[config.mk]
export PLATFORM = ihp-sg13g2
export DESIGN_NAME = register_tree_host
export DESIGN_NICKNAME = d
export VERILOG_FILES = /design/src/rtl/register_tree_host_pkg.sv /design/src/rtl/pq_settle_timer.sv /design/src/rtl/register_tree_host.sv
export SDC_FILE = /design/constraint.sdc
export NUM_CORES = 1
export LEC_CHECK = 0
export ABC_AREA = 1
export BUFFER_PORTS_ARGS = -buffer_cell sg13g2_buf_2
export CORE_AREA = 20 20 83 86
export CTS_BUF_LIST = sg13g2_buf_8
export CTS_CLUSTER_DIAMETER = 80
export DETAILED_ROUTE_END_ITERATION = 16
export DIE_AREA = 0 0 103 106
export GPL_TIMING_DRIVEN = 0
export PLACE_DENSITY_LB_ADDON = 0.15
export SLEW_MARGIN = 20
export SYNTH_ARGS = -nofsm -noshare
export SYNTH_HDL_FRONTEND = slang
export SYNTH_SLANG_ARGS = --single-unit
export TNS_END_PERCENT = 5
[constraint.sdc]
create_clock -name i_CLK -period 1.43 [get_ports i_CLK]
set_input_delay 0.286 -clock i_CLK [delete_from_list [all_inputs] [get_ports i_CLK]]
set_output_delay 0.286 -clock i_CLK [all_outputs]
set_load 0.01 [all_outputs]
[src/rtl/register_tree_host_pkg.sv]
// Shared types for the register-tree queue host: FSM states, the queue command bundle,
// and the default settle length derived from the tree depth.
package register_tree_host_pkg;

    typedef enum logic {
        IDLE   = 1'b0,
        SETTLE = 1'b1
    } state_t;

    // Widest key the command bundle can carry; hosts use the low DATA_WIDTH bits.
    localparam int CMD_DATA_MAX = 64;

    typedef struct packed {
        logic                    wrt;
        logic                    read;
        logic [CMD_DATA_MAX-1:0] data;
    } cmd_t;

    // The tree needs one compare-and-swap pair of phases per level to restore order.
    function automatic int settle_default(input int queue_size);
        return 2 * $clog2(queue_size);
    endfunction

endpackage

[src/rtl/pq_settle_timer.sv]
// Loadable down-counter timing the quiet period after each queue command.
// Latency: value updates on the edge after load; done is combinational on value.
// Backpressure: none; load always wins over counting down.
module pq_settle_timer #(
    parameter int WIDTH = 2
) (
    input  logic             i_CLK,
    input  logic             i_RSTn,
    input  logic             load,
    input  logic [WIDTH-1:0] load_value,
    output logic [WIDTH-1:0] value,
    output logic             done
);

    always_ff @(posedge i_CLK or negedge i_RSTn) begin
        if (!i_RSTn) begin
            value <= '0;
        end else if (load) begin
            value <= load_value;
        end else if (value != '0) begin
            value <= value - 1'b1;
        end
    end

    assign done = (value == '0);

endmodule

[src/rtl/register_tree_host.sv]
// Host controller turning push/pop valid-ready streams into register-tree queue commands.
// Latency: commands are combinational in IDLE; each command is followed by SETTLE_CYCLES busy cycles.
// Backpressure: o_s_ready/o_m_valid drop while settling; ingress stalls on queue full unless a replace is possible.
module register_tree_host
    import register_tree_host_pkg::*;
#(
    parameter int DATA_WIDTH    = 16,
    parameter int QUEUE_SIZE    = 3,
    parameter int SETTLE_CYCLES = settle_default(QUEUE_SIZE),
    parameter bit REPLACE_ENA   = 1'b1
) (
    input  logic                          i_CLK,
    input  logic                          i_RSTn,
    input  logic                          i_s_valid,
    output logic                          o_s_ready,
    input  logic [DATA_WIDTH-1:0]         i_s_data,
    output logic                          o_m_valid,
    input  logic                          i_m_ready,
    output logic [DATA_WIDTH-1:0]         o_m_data,
    output logic                          o_pq_wrt,
    output logic                          o_pq_read,
    output logic [DATA_WIDTH-1:0]         o_pq_data,
    input  logic                          i_pq_full,
    input  logic                          i_pq_empty,
    input  logic [DATA_WIDTH-1:0]         i_pq_top,
    output logic [$clog2(QUEUE_SIZE+1)-1:0] o_count,
    output logic                          o_busy,
    output logic                          o_drop
);

    localparam int CW          = $clog2(QUEUE_SIZE + 1);
    localparam int TW          = (SETTLE_CYCLES > 1) ? $clog2(SETTLE_CYCLES) : 1;
    localparam int SETTLE_LOAD = (SETTLE_CYCLES > 0) ? SETTLE_CYCLES - 1 : 0;
    localparam logic [CW-1:0] COUNT_MAX = CW'(QUEUE_SIZE);

    state_t          state_q;
    state_t          state_d;
    cmd_t            cmd;
    logic            idle;
    logic            pop;
    logic            accept;
    logic            push;
    logic            zero_key;
    logic            issue;
    logic            timer_load;
    logic            timer_done;
    logic [TW-1:0]   settle_left_unused;
    logic            cmd_data_unused;
    logic [CW-1:0]   count_q;
    logic            drop_q;

    assign idle      = (state_q == IDLE);
    assign o_busy    = (state_q == SETTLE);
    assign o_m_valid = idle && !i_pq_empty;
    assign o_m_data  = o_m_valid ? i_pq_top : '0;
    assign pop       = o_m_valid && i_m_ready;

    // The i_m_ready -> o_s_ready path is deliberate: a pop frees the slot a replace reuses.
    always_comb begin
        if (REPLACE_ENA) begin
            o_s_ready = idle && (!i_pq_full || pop);
        end else begin
            o_s_ready = idle && !i_pq_full && !pop;
        end
    end

    // Key 0 marks an empty slot inside the tree, so it is handshaken but never written.
    assign accept     = i_s_valid && o_s_ready;
    assign push       = accept && (i_s_data != '0);
    assign zero_key   = accept && (i_s_data == '0);
    assign issue      = push || pop;
    assign timer_load = idle && issue && (SETTLE_CYCLES > 0);

    always_ff @(posedge i_CLK or negedge i_RSTn) begin
        if (!i_RSTn) begin
            state_q <= IDLE;
        end else begin
            state_q <= state_d;
        end
    end

    always_comb begin
        state_d = state_q;
        case (state_q)
            IDLE:    if (issue && (SETTLE_CYCLES > 0)) state_d = SETTLE;
            SETTLE:  if (timer_done) state_d = IDLE;
            default: state_d = IDLE;
        endcase
    end

    always_comb begin
        cmd = '0;
        if (idle) begin
            cmd.wrt  = push;
            cmd.read = pop;
            if (push) begin
                cmd.data[DATA_WIDTH-1:0] = i_s_data;
            end
        end
    end

    assign o_pq_wrt        = cmd.wrt;
    assign o_pq_read       = cmd.read;
    assign o_pq_data       = cmd.data[DATA_WIDTH-1:0];
    assign cmd_data_unused = ^cmd.data;

    pq_settle_timer #(
        .WIDTH(TW)
    ) u_settle_timer (
        .i_CLK      (i_CLK),
        .i_RSTn     (i_RSTn),
        .load       (timer_load),
        .load_value (TW'(SETTLE_LOAD)),
        .value      (settle_left_unused),
        .done       (timer_done)
    );

    // Replace leaves occupancy unchanged; saturation guards against a misbehaving queue.
    always_ff @(posedge i_CLK or negedge i_RSTn) begin
        if (!i_RSTn) begin
            count_q <= '0;
        end else if (push && !pop && (count_q != COUNT_MAX)) begin
            count_q <= count_q + 1'b1;
        end else if (pop && !push && (count_q != '0)) begin
            count_q <= count_q - 1'b1;
        end
    end

    always_ff @(posedge i_CLK or negedge i_RSTn) begin
        if (!i_RSTn) begin
            drop_q <= 1'b0;
        end else begin
            drop_q <= zero_key;
        end
    end

    assign o_count = count_q;
    assign o_drop  = drop_q;

endmodule

# Yosys cells after proc, flatten, opt, wreduce, memory -nomap -nowiden

Index checks and enable logic that the tools add are counted.

Bits in registers: 6
Word-level logic and storage cells: 44

Reduce and logical (&&, ||, !) cells: 24
Equality and inequality tests: 1
Bitwise gates (word level): 1
$add $sub $neg: 3
Mux-type cells: 11

Operator list:

| cell                                                                | number |
|---|---|
| 16-bit two-way mux                                                  | 3 |
| 16-bit logical NOT                                                  | 1 |
| 16-bit nonzero test                                                 | 1 |
| 1-bit logical AND                                                   | 11 |
| 2-bit two-way mux                                                   | 5 |
| 2-bit nonzero test                                                  | 4 |
| 1-bit logical NOT                                                   | 4 |
| 2-bit by 1-bit subtractor with 2-bit output (second input constant) | 2 |
| 2-bit by 1-bit adder with 2-bit output (second input constant)      | 1 |
| 2-bit logical NOT                                                   | 1 |
| 1-bit logical OR                                                    | 2 |
| 1-bit two-way mux                                                   | 2 |
| 2-bit inequality test (second input constant)                       | 1 |
| 1-bit case mux with 2 select lines                                  | 1 |
| 1-bit NOT                                                           | 1 |

# Longest topological paths before layout

Gate-level depths: netlist (run 1).

Depth after elaboration: 12
Gate-level depth with buffers: 7
Gate-level depth less buffers: 7

# Hierarchy

From an unflattened synthesis (run 1), not the netlist that was laid out.

Cells, all modules: 93
Area total of the unflattened synthesis: 1030.6 µm²

Modules (own cells, without submodules):

| module             | cells an instance | area an instance (µm²) | seq. area each (µm²) | times used |
|---|---|---|---|---|
| register_tree_host | 82                | 861.8                  | 196.0                | 1 |
| pq_settle_timer    | 11                | 168.7                  | 98.0                 | 1 |

# Least setup slack after synthesis (run 1)

OpenSTA, ideal clock, no wires.

Path kind: input-to-output
Start: input port i_pq_empty
End: output port o_pq_data[10]
Stages on the path: 6
Arrival time: 855 ps
Setup slack: 289 ps
Buffers on the path: 1
Path through: nor2_2 nand2_2 a21oi_2 nand2_2 buf_4 nor2b_2

Word-level cells in the longest chain between the ends: 9

Ends and longest elaborated chain:

| item               | RTL line                 | source |
|---|---|---|
| start: declaration | register_tree_host.sv:24 | `input logic i_pq_empty,` |
| 1-bit logical NOT  | register_tree_host.sv:54 | `assign o_m_valid = idle && !i_pq_empty;` |
| 1-bit logical AND  | register_tree_host.sv:54 |  |
| 1-bit logical AND  | register_tree_host.sv:56 | `assign pop = o_m_valid && i_m_ready;` |
| 1-bit logical OR   | register_tree_host.sv:61 | `o_s_ready = idle && (!i_pq_full \|\| pop);` |
| 1-bit logical AND  | register_tree_host.sv:61 |  |
| 1-bit logical AND  | register_tree_host.sv:68 | `assign accept = i_s_valid && o_s_ready;` |
| 1-bit logical AND  | register_tree_host.sv:69 | `assign push = accept && (i_s_data != '0);` |
| 16-bit two-way mux | register_tree_host.sv:96 | `if (push) begin` |
| 16-bit two-way mux | register_tree_host.sv:93 | `if (idle) begin` |
| end: declaration   | register_tree_host.sv:22 | `output logic [DATA_WIDTH-1:0] o_pq_data,` |

No other way between the ends.

# Final worst setup path (run 1)

Start: input port i_pq_empty
End: output port o_pq_data[7]

The elaborated chain is that of the path after synthesis.

==> flow_metrics.tcl, run 1 <==
set metrics [dict create \
    synth_top_area_frac 0.283 \
    ys_types 17 \
    hold-path-cell-count 2 \
    htreeDepth 1 \
    cts_tree "built" \
    drv_fanout 0 \
    start_kind "primary input" \
    insertion_delay_ns 0.12 \
    initial_core_util 0.275 \
    cts_buffers 3 \
    synth_area_mm2 0.00104 \
    path_class "primary input to primary output" \
    clk_path_buf_depth 2 \
    end_kind "primary output" \
    drive_gt1_frac 0.624 \
    gp_congestion 0.605 \
    max-slew-margin-rel 0.940 \
    core-area_mm2 0.00377 \
    syn2layout_area_growth_pct 79.0 \
    power_density_mw_per_mm2 559 \
    cp_max_fo 8 \
    synth_top_area_cell "dfrbpq_1" \
    hold_buffers 0 \
    syn_inst 86 \
    fin_setup_tns_ns 0 \
    grt_pass1_vias 807 \
    cp.arrival_ns 1.06 \
    yosys-top-cells-count "nor2b_1, nor2b_2, nor2_1" \
    ys_warn_count 1 \
    grt_pass1_wl_um 5950 \
    dp_worst_setup_slack_ns -0.124 \
    clock-skew-final_ns 0.0000928 \
    maxCapViolCount 0 \
    die_height_um 106 \
    synth.avg_cell_area_um2 12.1 \
    fin_nets 210 \
    dp_hpwl_um 3610 \
    io_pins 78 \
    finalSetupViolations 0 \
    synth_fp_nets 124 \
    n_antenna_cell 0 \
    taps 0 \
    worst_ep_required_time_ns 1.14 \
    drt-initial-drc-count 18 \
    ir_worst_vdd_mv 1.18 \
    yosysSeqAreaShare 0.283 \
    wire_per_inst_um 23.6 \
    wl_metal2_um 1880 \
    wl_metal4_um 7 \
    fin_crit_sh 0.943 \
    clk_pin_slew_ns 0.02 \
    vias_per_cell 4.49 \
    num_rows 16 \
    synthFlopType "dfrbpq_1" \
    finalPower_mw 1.04 \
    overflow 0 \
    dp.cells 166 \
    grt_usage 0.0514 \
    vias 763 \
    yosysMostFrequentCell "nor2b_1" \
    fin_ws_ns 0.0822 \
    drv_slew 0 \
    hold_slack_ns 0.336 \
    finalCriticalPeriod_ns 1.35 \
    p_leak_nw 131 \
    first_pass_iters 4 \
    synthTopCellsByArea "dfrbpq_1, nor2b_2, nor2b_1, nor2_1, nand2_1" \
    max_clock_freq_ghz 0.742 \
    ys_ff_latch 6 \
    die_w_um 103 \
    antenna_found_initial 0 \
    wl_metal3_um 2140 \
    tightest_slew_ns 0.149 \
    r2r_cells 8 \
    root_buffer "buf_8" \
    min_path_type "flip-flop to flip-flop" \
    ant_nets 0 \
    drt-total-wl_um 4020 \
    grt_max_degree 9 \
    final_hold_viol_count 0 \
    rsz0062_at_grt "false" \
    dieArea_mm2 0.0109 \
    clock-sinks 6 \
    final_cells 170 \
    outcome "completed" \
    route.detailed.drc 0 \
    io_buffers 77 \
]
## state kept, by name, indices dropped and copies added (netlist names)
signal,count
u_settle_timer.value,2
o_busy,1
o_count,2
o_drop,1
## worst paths after layout
check                                   startpoint                       to  slack, ns
max in group asynchronous                   i_RSTn  u_settle_timer.value[1]       1.02
max reg2reg                                 o_busy               o_count[0]       0.46
min in group asynchronous                   i_RSTn                   o_busy       0.39
min                        u_settle_timer.value[0]  u_settle_timer.value[1]       0.34
min reg2reg                u_settle_timer.value[0]  u_settle_timer.value[1]       0.34
max                                     i_pq_empty             o_pq_data[7]       0.08
## routing by layer
layer | global-route usage | part of all wire
Metal5 | 0 | 0
Metal4 | 0 | 0.0017
Metal3 | 0.0908 | 0.53
Metal2 | 0.119 | 0.47
## final cells by class
class                   instances  area, µm²
inverters                       5       27.2
fillers                       247       1920
multi-input cells              72        688
plain buffers                   3       36.3
repair buffers                 81        742
clock buffers                   3       70.8
flip-flops and latches          6        294
## cell usage in the layout, fill, tap and decap left out, drive strengths merged
master,count
or2,1
buf,87
nor2,14
o21ai,1
nand2,13
a21oi,4
nand3,3
nand4,1
nor2b,34
inv,5
dfrbpq,6
nand2b,1
## worst max-delay path: stages
cell and delay [ns]:
buf_2 0.06, nor2_2 0.09, nand2_2 0.09, a21oi_2 0.10, nand2_2 0.09, buf_4 0.10, buf_4 0.10, nor2b_2 0.05
buf_2 0.09
## stage by stage
step                       util  area (µm²)
after floorplan               -        1040
after global placement    0.460        1740
after detailed placement  0.466        1760
after CTS                 0.488        1840
after global routing      0.492        1860
final                     0.492        1860
## cell families (layout without fill, tap and decap cells)
kind of cell,Yosys count,count (layout),synth area share
and+or+nand+nor,67,67,0.607
buffers and inverters,8,92,0.0612
DFF,6,6,0.283
AOI/OAI and AO/OA,5,5,0.0490
## what timing repair did
action,CTS,global route
setup endpoints to repair,15,15
setup buffers,1,0
pin swaps,1,2
resized for setup,2,4
gates cloned,0,0
## power by group
group,switching (mW),internal (mW)
Sequential,0.0422,0.325
Clock,0.0479,0.154
Combinational,0.236,0.234
Power figures use the tool's default switching activity.
==> run 2, diff against run 1 <==
--- a/config.mk
+++ b/config.mk
@@ -14,6 +14,7 @@
 export DIE_AREA = 0 0 103 106
 export GPL_TIMING_DRIVEN = 0
 export PLACE_DENSITY_LB_ADDON = 0.15
+export REMOVE_ABC_BUFFERS = 1
 export SLEW_MARGIN = 20
 export SYNTH_ARGS = -nofsm -noshare
 export SYNTH_HDL_FRONTEND = slang
==> flow_metrics.tcl, run 2 (synthesized netlist as in run 1, its figures left out) <==
set metrics [dict create \
    p_switching_mw 0.324 \
    insertion_delay_ns 0.12 \
    htreeDepth 1 \
    worst_ep_required_time_ns 1.14 \
    cp.arrival_ns 1.02 \
    maxCapViolCount 0 \
    power_frac_comb 0.450 \
    drv_fanout 0 \
    drive_gt1_frac 0.609 \
    cp_max_fo 8 \
    hold-path-cell-count 2 \
    layout_common_cells "buf_2, nor2b_1, nor2b_2, nor2_1, nand2_1" \
    fin_ws_ns 0.120 \
    path_class "flip-flop to primary output" \
    ant_nets 0 \
    n_antenna_cell 0 \
    wl_metal3_um 2170 \
    io_pins 78 \
    grt_pass1_wl_um 6000 \
    syn2layout_area_growth_pct 77.4 \
    outcome "completed" \
    core-area_mm2 0.00377 \
    clockPowerShare 0.193 \
    max_clock_freq_ghz 0.764 \
    dp_hpwl_um 3640 \
    clock-skew-final_ns 0.000177 \
    nFillCells 248 \
    grt_max_degree 9 \
    antenna_found_initial 0 \
    p_seq_frac 0.357 \
    taps 0 \
    finalSetupViolations 0 \
    wl_metal4_um 4 \
    final_hold_viol_count 0 \
    gp_congestion 0.593 \
    vias 750 \
    grt_usage 0.0515 \
    clk_path_buf_depth 2 \
    dp.cells 166 \
    hold_slack_ns 0.337 \
    die_w_um 103 \
    drv_slew 0 \
    max-slew-margin-rel 0.943 \
    power_density_mw_per_mm2 561 \
    final_core_util 0.488 \
    io_buffers 77 \
    fin_nets 209 \
    fin_crit_sh 0.916 \
    layout_commonest_cell "buf_2" \
    switching_share 0.314 \
    route.detailed.drc 0 \
    dieArea_mm2 0.0109 \
    root_buffer "buf_8" \
    p_leak_nw 133 \
    cts_tree "built" \
    end_kind "primary output" \
    dp_worst_setup_slack_ns -0.142 \
    overflow 0 \
    p_int_mw 0.709 \
    grt_pass1_vias 825 \
    ir_worst_vdd_mv 2.92 \
    first_pass_iters 4 \
    start_kind "flip-flop" \
    rsz0062_at_grt "false" \
    cts_buffers 3 \
    finalCriticalPeriod_ns 1.31 \
    clk_pin_slew_ns 0.02 \
    vias_per_cell 4.44 \
    wire_per_inst_um 23.9 \
    initial_core_util 0.275 \
    wl_metal2_um 1860 \
    drt-initial-drc-count 31 \
    tightest_slew_ns 0.142 \
    die_height_um 106 \
    r2r_cells 7 \
    clock-sinks 6 \
    fin_setup_tns_ns 0 \
    drt-total-wl_um 4030 \
    num_rows 16 \
    final_cells 169 \
    min_path_type "flip-flop to flip-flop" \
]
[run 2: power by group through the flow]
stage               logic (mW)  registers, mW  clock network, mW
finish                   0.465          0.369              0.199
global route             0.517          0.375              0.210
CTS                      0.469          0.369              0.202
detailed placement       0.459          0.370                  0
global placement         0.436          0.366                  0
floorplan                0.224          0.367                  0
[run 2: critical path, cell delays in order, from the launching register on]
cell and delay, ns:
dfrbpq_1 0.21, nor2_2 0.11, nand2_2 0.09, a21oi_2 0.10, nand2_2 0.13, buf_4 0.14
nor2b_2 0.05, buf_2 0.09
[run 2: per-layer routing]
metal / track usage / share of wire / up-vias
Metal2: 0.120 / 0.46 / 314
Metal3: 0.0899 / 0.54 / 2
Metal5: 0 / 0 / -
Metal4: 0 / 0.00099 / 0
Metal1: - / - / 434
[run 2: what timing repair did]
action                     CTS  global route
pin swaps                    1             0
setup endpoints to repair   15            15
hold buffers                 0             0
setup buffers                1             0
hold endpoints to repair     0             0
resized for setup            4             2
[run 2: metrics by stage]
step	power, mW	area, µm²
2_1_floorplan	0.590	1000
3_3_place_gp	0.802	1700
3_5_place_dp	0.829	1740
4_1_cts	1.04	1840
5_1_grt	1.10	1840
6_report	1.03	1840
[run 2: worst paths after layout]
path / start / endpoint / slack (ns)
worst min-delay path: u_settle_timer.value[1] / u_settle_timer.value[0] / 0.34
max in group asynchronous: i_RSTn / u_settle_timer.value[0] / 1.02
worst max-delay path: o_busy / o_pq_data[0] / 0.12
worst min register to register: u_settle_timer.value[1] / u_settle_timer.value[0] / 0.34
min in group asynchronous: i_RSTn / o_drop / 0.39
worst max register to register: o_busy / o_count[0] / 0.43
[run 2: layout make-up]
| type | count | area [µm²] | area share |
|---|---|---|---|
| Timing Repair Buffer | 83 | 766 | 0.416 |
| Clock buffer | 3 | 70.8 | 0.0384 |
| Inverter | 5 | 27.2 | 0.0148 |
| Multi-Input combinational cell | 72 | 684 | 0.371 |
| Sequential cell | 6 | 294 | 0.160 |
